==> src/rtl/and4_operand_fifo.sv <==
// ---------------------------------------------------------------------------
// and4_operand_fifo
//
// Operand-staging FIFO in front of the 4-bit AND datapath unit. Producer pairs
// {a, b} are accepted over a valid/ready handshake, held in order, and the
// oldest pair is presented on out_a/out_b to drive the AND unit directly.
// The consumer pops the head by asserting out_ready once it has sampled the
// AND result.
//
// Parameters
//   WIDTH      operand width (matches the AND unit)
//   DEPTH      number of stored pairs, power of two, >= 2
//
// Ports
//   clk        rising-edge clock
//   rst_n      asynchronous active-low reset
//   in_valid   producer presents a pair on in_a/in_b
//   in_ready   FIFO can accept a pair this cycle (state-only, never from in_valid)
//   in_a/in_b  producer operands
//   out_valid  out_a/out_b hold the head pair
//   out_ready  consumer done with head; pops it
//   out_a/b    head operands (zero when empty)
//   count      occupancy 0..DEPTH           (AND_FIFO_STATUS_EN only)
//   ovf        sticky push-while-full flag  (AND_FIFO_STATUS_EN only)
//
// Build option
//   AND_FIFO_STATUS_EN  adds the count/ovf status ports and their logic.
//                       The data path is identical either way.
// ---------------------------------------------------------------------------
module and4_operand_fifo #(
    parameter int WIDTH = 4,
    parameter int DEPTH = 4
) (
    input  logic                     clk,
    input  logic                     rst_n,
    input  logic                     in_valid,
    output logic                     in_ready,
    input  logic [WIDTH-1:0]         in_a,
    input  logic [WIDTH-1:0]         in_b,
    output logic                     out_valid,
    input  logic                     out_ready,
    output logic [WIDTH-1:0]         out_a,
    output logic [WIDTH-1:0]         out_b
`ifdef AND_FIFO_STATUS_EN
    ,
    output logic [$clog2(DEPTH):0]   count,
    output logic                     ovf
`endif
);

    localparam int AW = $clog2(DEPTH);   // index bits
    localparam int PW = AW + 1;          // pointer bits, MSB is the wrap bit

    typedef struct packed {
        logic [WIDTH-1:0] a;
        logic [WIDTH-1:0] b;
    } pair_t;

    pair_t           mem [DEPTH];
    logic [PW-1:0]   wr_ptr;
    logic [PW-1:0]   rd_ptr;
    logic [AW-1:0]   wr_idx;
    logic [AW-1:0]   rd_idx;
    logic            empty;
    logic            full;
    logic            push;
    logic            pop;
    pair_t           head;

    assign wr_idx = wr_ptr[AW-1:0];
    assign rd_idx = rd_ptr[AW-1:0];

    // Same index with opposite wrap bits means the writer is a full lap ahead.
    assign empty = (wr_ptr == rd_ptr);
    assign full  = (wr_idx == rd_idx) && (wr_ptr[AW] != rd_ptr[AW]);

    assign in_ready  = !full;
    assign out_valid = !empty;

    // When full, in_ready is low, so a same-cycle pop never lets a push
    // through; the slot frees up for the following cycle.
    assign push = in_valid && !full;
    assign pop  = out_ready && !empty;

    // Storage is not reset; the pointers alone decide what is valid.
    always_ff @(posedge clk) begin
        if (push) begin
            mem[wr_idx] <= '{a: in_a, b: in_b};
        end
    end

    always_ff @(posedge clk or negedge rst_n) begin
        if (!rst_n) begin
            wr_ptr <= '0;
            rd_ptr <= '0;
        end else begin
            if (push) wr_ptr <= wr_ptr + PW'(1);
            if (pop)  rd_ptr <= rd_ptr + PW'(1);
        end
    end

    // Head is gated so the AND unit sees zeros rather than stale storage
    // while empty (including straight out of reset).
    always_comb begin
        head = '0;
        if (!empty) head = mem[rd_idx];
    end

    assign out_a = head.a;
    assign out_b = head.b;

`ifdef AND_FIFO_STATUS_EN
    // Pointer difference modulo 2*DEPTH gives occupancy 0..DEPTH directly.
    assign count = wr_ptr - rd_ptr;

    always_ff @(posedge clk or negedge rst_n) begin
        if (!rst_n) begin
            ovf <= 1'b0;
        end else if (in_valid && full) begin
            ovf <= 1'b1;
        end
    end
`endif

endmodule

==> config.mk <==
export PLATFORM = asap7
export DESIGN_NAME = and4_operand_fifo
export DESIGN_NICKNAME = d
export VERILOG_FILES = /design/src/rtl/and4_operand_fifo.sv
export SDC_FILE = /design/constraint.sdc
export NUM_CORES = 1
export LEC_CHECK = 0
export BUFFER_PORTS_ARGS = -buffer_cell BUFx3_ASAP7_75t_R
export CORE_MARGIN = 2
export CORE_UTILIZATION = 35
export CORNER = WC
export CTS_BUF_LIST = BUFx2_ASAP7_75t_R BUFx4_ASAP7_75t_R BUFx8_ASAP7_75t_R
export DETAILED_ROUTE_END_ITERATION = 6
export PLACE_DENSITY = 0.57
export SYNTH_ARGS = -nofsm -noshare
export SYNTH_HDL_FRONTEND = slang
export SYNTH_SLANG_ARGS = --single-unit
export TNS_END_PERCENT = 20
==> constraint.sdc <==
# times in ps, capacitances in fF
create_clock -name clk -period 920 [get_ports clk]
set_clock_uncertainty 10 [all_clocks]
set_input_delay 184 -clock clk [delete_from_list [all_inputs] [get_ports clk]]
set_output_delay 184 -clock clk [all_outputs]
set_load 2 [all_outputs]
Word level (Yosys, flattened, before mapping)
Memory sizes are Yosys's and may differ from the RTL's. Cells that the tools add are included.

Flip-flop bits (word level): 6. Bits in writable memories: 32. Output and inout port bits: 10. Word-level logic and storage cells: 16. Memories kept: 1.

Add/subtract/negate cells: 2. Equal/unequal tests: 3. Muxes and demuxes: 3. Reduce and logical (&&, ||, !) cells: 5.

Memories: mem (depth 4, width 8, read ports 1, clocked after memory_dff 0, wr ports 1, line 59) `pair_t mem [DEPTH];`.

Operators by type and width (count): $mux 8 (1); $add 3x1->3 const B (2); $eq 3x3->1 (1); $logic_and 1x1->1 (3); $eq 2x2->1 (1); $logic_not 1->1 (2); $mux 1 (2); $ne 1x1->1 (1).

Longest topological paths before layout
Gate-level depths: netlist (run 1).

Depth in word-level cells: 6. Gate-level depth with buffers: 6. Depth with buffers taken out: 4.

Least setup slack after synthesis (run 1)
Ideal clock, no wire load.

Path kind: flip-flop to output port. Start point: register rd_ptr[0]. End point: output port out_a[0]. Data arrival time: 312.9 ps. Required time: 726.0 ps. Path slack: 413.1 ps. Cell stages (with the launch flop): 6. Cells stage by stage: DFFASRHQNx1 > BUFx3 > XOR2x2 > OR3x1 > BUFx4f > OA21x2.

Longest elaborated chain between the ends: 2. Elaborated cells between the ends (all ways): 3.

RTL lines: start: declaration (line 61) `logic [PW-1:0] rd_ptr;`; start signal: assignment (line 98) `if (pop) rd_ptr <= rd_ptr + PW'(1);`; $mem_v2 4x8 / $eq 3x3->1 (equally long branches); $mux 8 (*) (line 106) `if (!empty) head = mem[rd_idx];`; end: declaration (line 42) `output logic [WIDTH-1:0] out_a,`.

Every way passes the cells marked *; elsewhere a longest branch is shown, timed or not.

Final worst setup path (run 1)
Start point: register rd_ptr[0]. End point: output port out_a[3].

The elaborated chain is that of the path after synthesis.

==> run metrics, run 1 <==
status complete, no violations; CTS H-tree lvls 2; Max Cap Viol 0; Final Hold Fails 0; finished layout cell area 32.6 um2; part of the power in combinational logic 0.580; YS warnings 1; Initial DRC Count 75; P&R area growth vs syn 9.39%; pwr/cell area 7840 nW/um2; Pleak 341 nW; Cells after Synth 218; CP max FO 11; Most used DFF post-synth DFFHQNx1; crit path time final 670 ps; part of the power in the clock network 0.081; TritonRoute pass-1 iters 2; placer congestion estimate 0.544; top cells by area, synth DFFHQNx1 31%, AO21x2 8.2%, DFFASRHQNx1 7.6%; Worst EP required 726 ps; deepest clock path buffer count 2; register share of total power 0.339; worst vdd ir 1.70 mV; vias in the first global route 1,772; cell area after synthesis 29.8 um2; RSZ-0062 raised after global routing no; global-route wire length before repair 913 um; Synth top area share 0.313; TritonCTS clock tree done; register area share after synthesis 0.389; Die Area 175 um2; floorplan row count 33; Critical Path End Type output pin; setup ws final 250 ps; largest net degree at the start of global routing 36; Final Slew Violations 0; NumNets Final 249; Overall Global Routing Usage 0.0403; crit-path cells INVx1 -> OA211x2 -> OA21x2 -> BUFx3; cts bufs inserted 5; initial core utilization 0.367; die height 13.2 um; filler instances 417; routed wire length 570 um; Pint 0.000160 W; area leader, netlist DFFHQNx1; post-route clock period utilization 0.729; CP Class flip-flop to output pin; Net Sw Frac 0.373; Wirelength per Cell 1.88 um; Largest stage delay, worst path 151 ps; P_sw 0.0000954 W; DR vias/cell 6.23; vias 1,893; Final setup viols 0; top cells by instance count after synthesis 32 x DFFHQNx1, 28 x INVx1, 25 x NAND2x1; Startpoint Class flip-flop; layout cell share with drive strength beyond 1 0.433; Avg Cell Area, Syn 0.137 um2; post-synthesis async set-or-reset flop share 0.158; clk root buf BUFx2; count of state elements after synthesis 38; ANT nets after route 0; Synth cell types 29; diodes inserted 0; top-count cell post-synth DFFHQNx1; pre-CTS setup slack 340 ps; Clock transition at path regs 54 ps; latest clock arrival within the worst-skew pair 79 ps; CP max-delay cell DFFASRHQNx1; # port buffers 21; CP delay by family, top flip-flops; Final HPWL DP 415 um; core area 81.3 um2; hold slack 74.7 ps; clock sink count 38; final routed DRC violation total 0; Slew Limit Headroom 0.290; setup_tns 0 ps; Crit path buffers/inverters 2; max frequency 1490 MHz; CTS Hold Bufs 0; Cell Area, Placed 31.9 um2; Worst Hold Class primary input to async pin; GRT overflow 0; Setup Fix Bufs, Post-CTS 0; IO Count 22; post-CTS sizing 0; Slew @ Worst Pin 227 ps; crit path DAT 476 ps; Die X 13.2 um
## cell families (layout without fill, tap and decap cells)
logic type                after synthesis  count (layout)  synth area share
and+or+nand+nor                        64              64             0.227
other                                   1               6           0.00147
AOI/OAI and AO/OA                      61              61             0.221
xor gates and xnor gates                9               9            0.0504
DFF                                    38              38             0.389
buffers and inverters                  45              60             0.110
## stage by stage
stage,std cells,util,total power (W)
final,304,0.401,0.000256
after global routing,304,0.401,0.000268
after global placement,296,0.393,0.000238
after CTS,304,0.401,0.000258
after floorplan,223,-,0.000223
after detailed placement,296,0.393,0.000239
## state kept, by name, indices dropped and copies added (netlist names)
signal and cells:
mem 32, rd_ptr 3, wr_ptr 3
## path summary, 6_finish.rpt
kind	from	to	slack (ps)	cells past startpoint
worst min register to register	mem[0][1]$_DFFE_PP_	mem[0][1]$_DFFE_PP_	90	2
worst max-delay path	rd_ptr[0]$_DFFE_PN0P_	out_a[3]	250	4
min in group clk	mem[0][1]$_DFFE_PP_	mem[0][1]$_DFFE_PP_	90	2
max in group asynchronous	rst_n	rd_ptr[0]$_DFFE_PN0P_	801	1
worst max register to register	rd_ptr[1]$_DFFE_PN0P_	mem[2][7]$_DFFE_PP_	336	6
worst min-delay path	rst_n	wr_ptr[0]$_DFFE_PN0P_	75	1
## worst register-to-register path: stages, from the launching register on
cell and delay, ps:
DFFASRHQNx1 100, BUFx2 124, XNOR2x1 84, NAND3x2 25, BUFx2 92, NAND3x2 79
AO21x2 47
## cell usage in the layout, fill, tap and decap left out, drive strengths merged
cell type	netlist	final
AO31	1	1
AO21	25	25
XOR2	3	3
AND2	3	3
INV	29	30
BUF	16	30
DFFASRHQN	6	6
NAND3	4	4
NAND2	26	26
AOI21	1	1
OA21	18	18
AND4	18	18
TIEHI	1	6
OA211	16	16
DFFHQN	32	32
AND3	11	11
OR3	1	1
NOR2	1	1
XNOR2	6	6
## power by group through the flow
stage	logic, W	clock network, W	registers (W)
final	0.000148	0.0000207	0.0000868
after global routing	0.000157	0.0000224	0.0000883
after CTS	0.000150	0.0000211	0.0000870
after detailed placement	0.000150	0	0.0000889
after global placement	0.000149	0	0.0000889
after floorplan	0.000139	0	0.0000837
## per-layer routing
layer / track usage / vias to the layer above / wire length [um]
M1: - / 760 / -
M2: 0.0947 / 1032 / 242
M3: 0.0719 / 82 / 253
M4: 0.0120 / 19 / 45
M5: 0.0194 / 0 / 29
M6: 0 / 0 / 0
M7: 0 / - / 0
## layout make-up
type	instances	area, um2	area share
inverter	29	1.28	0.0394
multi-input combinational	134	14.9	0.456
tap	66	1.92	0.0590
clock inverter	1	0.0583	0.00179
sequential	38	11.6	0.356
clock buffer	7	0.612	0.0188
tie	6	0.262	0.00805
timing repair buffer	23	1.98	0.0608
Note: power is estimated with default switching activity, not from simulation.
==> run 2: changes to the inputs <==
--- a/config.mk
+++ b/config.mk
@@ -5,13 +5,14 @@
 export SDC_FILE = /design/constraint.sdc
 export NUM_CORES = 1
 export LEC_CHECK = 0
+export ABC_AREA = 1
 export BUFFER_PORTS_ARGS = -buffer_cell BUFx3_ASAP7_75t_R
 export CORE_MARGIN = 2
 export CORE_UTILIZATION = 35
 export CORNER = WC
 export CTS_BUF_LIST = BUFx2_ASAP7_75t_R BUFx4_ASAP7_75t_R BUFx8_ASAP7_75t_R
 export DETAILED_ROUTE_END_ITERATION = 6
-export PLACE_DENSITY = 0.57
+export PLACE_DENSITY = 0.56
 export SYNTH_ARGS = -nofsm -noshare
 export SYNTH_HDL_FRONTEND = slang
 export SYNTH_SLANG_ARGS = --single-unit
==> constraint.sdc (replaced) <==
# times in ps, capacitances in fF
create_clock -name clk -period 620 [get_ports clk]
set_clock_uncertainty 10 [all_clocks]
set_input_delay 124 -clock clk [delete_from_list [all_inputs] [get_ports clk]]
set_output_delay 124 -clock clk [all_outputs]
set_load 2 [all_outputs]
==> run metrics, run 2 <==
status complete, no violations; core area 101 um2 (+25%); crit path time final 593 ps; Die Area 203 um2 (+16%); setup_tns 0 ps (unchanged); Overall Global Routing Usage 0.0426 (+0.00232); Final Hold Fails 0 (unchanged); Slew Limit Headroom 0.405 (+0.116); Most flops, register mem; worst vdd ir 3.52 mV (+110%); CP delay by family, top flip-flops; pwr/cell area 10,800 nW/um2 (+37%); RSZ-0062 raised after global routing no; filler instances 524 (+26%); DR vias/cell 6.05 (-2.8%); post-CTS sizing 0 (unchanged); YS warnings 1 (unchanged); Worst Hold Class primary input to async pin; cell area after synthesis 36.7 um2 (+23%); clk root buf BUFx2; vias in the first global route 2,050 (+16%); Wirelength per Cell 1.89 um (+0.82%); CP Class flip-flop to output pin; Synth cell types 24 (-17%); Avg Cell Area, Syn 0.141 um2 (+3.1%); # port buffers 21 (unchanged); P_sw 0.000190 W (+99%); Worst EP required 486 ps (-240 ps); Crit path buffers/inverters 1 (-1); Die X 14.2 um (+7.6%); placer congestion estimate 0.524 (-3.8%); GRT overflow 0 (unchanged); Initial DRC Count 53 (-29%); Cells after Synth 260 (+19%); post-route clock period utilization 0.957; latest clock arrival within the worst-skew pair 81 ps (+2 ps); Largest stage delay, worst path 136 ps (-15 ps); Register Area 11.6 um2 (unchanged); area leader, netlist DFFHQNx1; post-synthesis async set-or-reset flop share 0.158 (unchanged); Final setup viols 0 (unchanged); max reg flops 32 (unchanged); final routed DRC violation total 0 (unchanged); layout cell share with drive strength beyond 1 0.369 (-0.0640); Final Slew Violations 0 (unchanged); Pleak 369 nW (+8.2%); Net Sw Frac 0.444 (+0.0711); Startpoint Class flip-flop; crit path DAT 459 ps (-17 ps); Max Cap Viol 0 (unchanged); largest net degree at the start of global routing 33 (-8.3%); CP max-delay cell DFFASRHQNx1; part of the power in combinational logic 0.647 (+0.067); top cells by instance count after synthesis 39 x INVx1, 39 x OAI21x1, 32 x DFFHQNx1; CTS Hold Bufs 0 (unchanged); Critical Path End Type output pin; TritonRoute pass-1 iters 4 (+2); biggest regs mem x32, rd_ptr x3, wr_ptr x3; vias 2,155 (+14%); register area share after synthesis 0.317 (-0.0728); Slew @ Worst Pin 190 ps (-37.0 ps); TritonCTS clock tree done; IO Count 22 (unchanged); initial core utilization 0.361 (-0.00509); DP Cell Count 346 (+17%); count of state elements after synthesis 38 (unchanged); commonest cells after routing, fill and taps aside 39 x INVx1, 39 x OAI21x1, 32 x DFFHQNx1; part of the power in the clock network 0.075 (-0.006); Setup Fix Bufs, Post-CTS 0 (unchanged); Clock transition at path regs 57 ps (+3 ps); die height 14.2 um (+7.6%); cts bufs inserted 5 (unchanged); Final HPWL DP 487 um (+17%); CP max FO 9 (-2); crit-path cells XOR2x2 -> NOR2x2 -> NAND2x1 -> OA21x2 -> BUFx3; Most used DFF post-synth DFFHQNx1; top cells by area, synth DFFHQNx1 25%, NAND3x1 14%, OAI21x1 12%; NumNets Final 293 (+18%); Power Total 0.000427 W (+67%); deepest clock path buffer count 2 (unchanged); P&R area growth vs syn 8.15%; area of the multi-input gates 20.6 um2 (+38%); register share of total power 0.279 (-0.060); Synth top area share 0.255 (-0.0585); Final Non-Filler Cells 356 (+17%); max frequency 1690 MHz; routed wire length 673 um (+18%); Pint 0.000237 W (+48%); diodes inserted 0 (unchanged); CTS H-tree lvls 2 (unchanged); floorplan row count 37 (+12%); global-route wire length before repair 1.07 mm (+17%); clock sink count 38 (unchanged); ANT nets after route 0 (unchanged)
==> run 2: final timing paths <==
path | to | slack [ps] | depth (start not counted) | from
max | out_a[0] | 27 | 5 | wr_ptr[0]$_DFFE_PN0P_
min | wr_ptr[2]$_DFFE_PN0P_ | 12 | 1 | rst_n
max reg2reg | mem[1][1]$_DFFE_PP_ | 141 | 7 | rd_ptr[1]$_DFFE_PN0P_
min reg2reg | mem[2][2]$_DFFE_PP_ | 80 | 3 | mem[2][2]$_DFFE_PP_
max in group asynchronous | wr_ptr[0]$_DFFE_PN0P_ | 563 | 1 | rst_n
min in group clk | mem[2][1]$_DFFE_PP_ | 68 | 3 | in_b[1]
==> run 2: power groups by stage <==
| stage | combinational [W] | sequential (W) | clock (W) |
|---|---|---|---|
| 4_1_cts | 0.000278 | 0.000120 | 0.0000323 |
| 6_report | 0.000276 | 0.000119 | 0.0000319 |
| 3_3_place_gp | 0.000276 | 0.000123 | 0 |
| 2_1_floorplan | 0.000247 | 0.000121 | 0 |
| 3_5_place_dp | 0.000278 | 0.000123 | 0 |
| 5_1_grt | 0.000293 | 0.000121 | 0.0000340 |
==> run 2: cell families (layout without fill, tap and decap cells) <==
logic type | after synthesis | after routing | synth area share
AND/OR/NAND/NOR | 77 | 77 | 0.296
XOR/XNOR | 9 | 9 | 0.0398
AO/OA/AOI/OAI | 73 | 73 | 0.226
other | 1 | 6 | 0.00119
buffers and inverters | 62 | 79 | 0.121
flip-flops | 38 | 38 | 0.317
==> run 2: per-layer routing <==
metal | wire length [um] | share of wire | GRT usage
M5 | 14 | 0.021 | 0.00951
M4 | 47 | 0.070 | 0.0166
M7 | 0 | 0 | 0
M3 | 318 | 0.47 | 0.0823
M2 | 291 | 0.43 | 0.0989
M6 | 0 | 0 | 0
==> run 2: area by class of cell <==
cell class                      count  area share
Tie cell                            6     0.00662
Inverter                           41      0.0460
Sequential cell                    38       0.293
Clock buffer                        7      0.0154
Multi-Input combinational cell    159       0.519
Timing Repair Buffer               30      0.0640
Clock inverter                      1     0.00184
Tap cell                           74      0.0544
==> run 2: through the flow <==
| step | area (um2) | utilization | setup WS [ps] | hold slack (ps) |
|---|---|---|---|---|
| after CTS | 39.5 | 0.389 | 5.21 | 10.9 |
| final | 39.6 | 0.391 | 26.8 | 11.9 |
| after detailed placement | 38.8 | 0.383 | 105 | 82.0 |
| after global placement | 38.8 | 0.383 | 109 | 80.9 |
| after global routing | 39.6 | 0.391 | 7.61 | 5.25 |
| after floorplan | 36.9 | - | 167 | 78.0 |
==> run 3: changes to the inputs <==
--- a/config.mk
+++ b/config.mk
@@ -7,11 +7,13 @@
 export LEC_CHECK = 0
 export ABC_AREA = 1
 export BUFFER_PORTS_ARGS = -buffer_cell BUFx3_ASAP7_75t_R
+export CORE_ASPECT_RATIO = 1.2
 export CORE_MARGIN = 2
 export CORE_UTILIZATION = 35
 export CORNER = WC
 export CTS_BUF_LIST = BUFx2_ASAP7_75t_R BUFx4_ASAP7_75t_R BUFx8_ASAP7_75t_R
 export DETAILED_ROUTE_END_ITERATION = 6
+export GPL_TIMING_DRIVEN = 0
 export PLACE_DENSITY = 0.56
 export SYNTH_ARGS = -nofsm -noshare
 export SYNTH_HDL_FRONTEND = slang
==> run metrics, run 3 (same netlist as run 2, synthesis figures left out) <==
floorplan row count 40 (+8.1%); Max Cap Viol 0 (unchanged); Worst EP required 486 ps (about the same); max frequency 1670 MHz (-0.70%); Startpoint Class flip-flop; IO Count 22 (unchanged); Most flops, register mem; status complete, no violations; part of the power in combinational logic 0.651 (+0.004); crit-path cells BUFx2 -> INVx1 -> NOR2x2 -> AO22x1 -> OA21x2 -> BUFx3; Largest stage delay, worst path 111 ps (-25 ps); CP max FO 10 (+1); Net Sw Frac 0.429 (-0.0150); layout cell share with drive strength beyond 1 0.381 (+0.0123); max reg flops 32 (unchanged); Final Slew Violations 0 (unchanged); routed wire length 703 um (+4.5%); Worst Hold Class primary input to async pin; post-route clock period utilization 0.964 (+0.00677); Final Hold Fails 0 (unchanged); largest net degree at the start of global routing 12 (-64%); Wirelength per Cell 1.92 um (+1.6%); worst vdd ir 2.99 mV (-15%); crit path time final 597 ps (+4.19 ps); Pint 0.000259 W (+9.4%); final routed DRC violation total 0 (unchanged); deepest clock path buffer count 2 (unchanged); CP Class flip-flop to output pin; NumNets Final 297 (+1.4%); DP Cell Count 358 (+3.5%); placer congestion estimate 0.532 (+1.6%); part of the power in the clock network 0.086 (+0.011); Die Area 203 um2 (+0.16%); commonest cells after routing, fill and taps aside 39 x INVx1, 39 x OAI21x1, 32 x DFFHQNx1; die height 15.2 um (+6.9%); setup_tns 0 ps (unchanged); Die X 13.3 um (-6.3%); crit path DAT 463 ps (+4 ps); initial core utilization 0.365 (+0.00399); vias 2,132 (-1.1%); vias in the first global route 2,106 (+2.7%); # port buffers 13 (-38%); latest clock arrival within the worst-skew pair 80 ps (about the same); cts bufs inserted 5 (unchanged); P&R area growth vs syn 12.8%; Register Area 11.6 um2 (unchanged); CTS Hold Bufs 0 (unchanged); GRT overflow 0 (unchanged); P_sw 0.000195 W (+2.9%); filler instances 522 (-0.38%); CTS H-tree lvls 2 (unchanged); Overall Global Routing Usage 0.0442 (+0.00162); core area 100 um2 (-1.1%); WL M3 348 um (+9.4%); clock sink count 38 (unchanged); TritonRoute pass-1 iters 3 (-1); Final HPWL DP 517 um (+6.2%); Critical Path End Type output pin; Pleak 403 nW (+9.5%); Initial DRC Count 9 (-83%); Slew Limit Headroom 0.479 (+0.0735); pwr/cell area 11,000 nW/um2 (+2.2%); CP max-delay cell DFFASRHQNx1; biggest regs mem x32, rd_ptr x3, wr_ptr x3; RSZ-0062 raised after global routing no; register share of total power 0.263 (-0.016); M2 wire length 302 um (+3.8%); final core utilization 0.412 (+0.0212); Power Total 0.000455 W (+6.5%); hold slack 19.0 ps (+7.03 ps); Routed M4 length 35 um (-26%); global-route wire length before repair 1.10 mm (+2.9%); DR vias/cell 5.83 (-3.8%); TritonCTS clock tree done; area of the multi-input gates 20.6 um2 (+0.28%); Final setup viols 0 (unchanged); clk root buf BUFx4; Slew @ Worst Pin 167 ps (-23.5 ps); Highest Signal Layer M5; diodes inserted 0 (unchanged); Clock transition at path regs 35 ps (-22 ps); ANT nets after route 0 (unchanged); Final Non-Filler Cells 366 (+2.8%)
## run 3: worst max-delay path: cells and delay by family, from the launching register on
kind            cells  cell delay [ps]
compound gates      2               94
buf+inv             3              137
flops               1              111
simple gates        1               40
## run 3: cell type report
| class | count | area share |
|---|---|---|
| multi-input cells | 159 | 0.499 |
| inverters | 41 | 0.0441 |
| well taps | 80 | 0.0564 |
| clock buffers | 7 | 0.0208 |
| clock inverters | 1 | 0.00141 |
| repair buffers | 13 | 0.0275 |
| plain buffers | 21 | 0.0635 |
| flip-flops and latches | 38 | 0.281 |
| tie cells | 6 | 0.00635 |
## run 3: path summary, 6_finish.rpt
| path | start | to | slack, ps | cells past startpoint |
|---|---|---|---|---|
| max | rd_ptr[0]$_DFFE_PN0P_ | out_a[1] | 23 | 6 |
| min in group clk | mem[2][6]$_DFFE_PP_ | mem[2][6]$_DFFE_PP_ | 80 | 3 |
| max reg2reg | wr_ptr[0]$_DFFE_PN0P_ | mem[0][4]$_DFFE_PP_ | 204 | 5 |
| min | rst_n | wr_ptr[1]$_DFFE_PN0P_ | 19 | 1 |
| max in group asynchronous | rst_n | rd_ptr[1]$_DFFE_PN0P_ | 565 | 1 |
| min reg2reg | mem[2][6]$_DFFE_PP_ | mem[2][6]$_DFFE_PP_ | 80 | 3 |
## run 3: per-layer routing
metal	up-vias	track usage
M1	872	-
M2	1202	0.0939
M3	47	0.0923
M4	11	0.0155
M5	0	0.0122
M6	0	0
M7	-	0
## run 3: power groups by stage
stage,clock network (W),logic [W],registers (W)
2_1_floorplan,0,0.000247,0.000121
3_3_place_gp,0,0.000297,0.000122
3_5_place_dp,0,0.000299,0.000122
4_1_cts,0.0000400,0.000300,0.000120
5_1_grt,0.0000413,0.000312,0.000121
6_report,0.0000390,0.000296,0.000120
## run 3: stage by stage
stage               area [um2]  worst slack, ps
floorplan                 36.9              167
global placement          40.3              108
detailed placement        40.3              107
CTS                       41.3             11.8
global route              41.3             3.41
finish                    41.3             22.6
## run 3: repair_timing
item | CTS | global route
endpoints found under the setup margin | 0 | 8
setup buffers | 0 | 0
gates resized for setup | 0 | 2
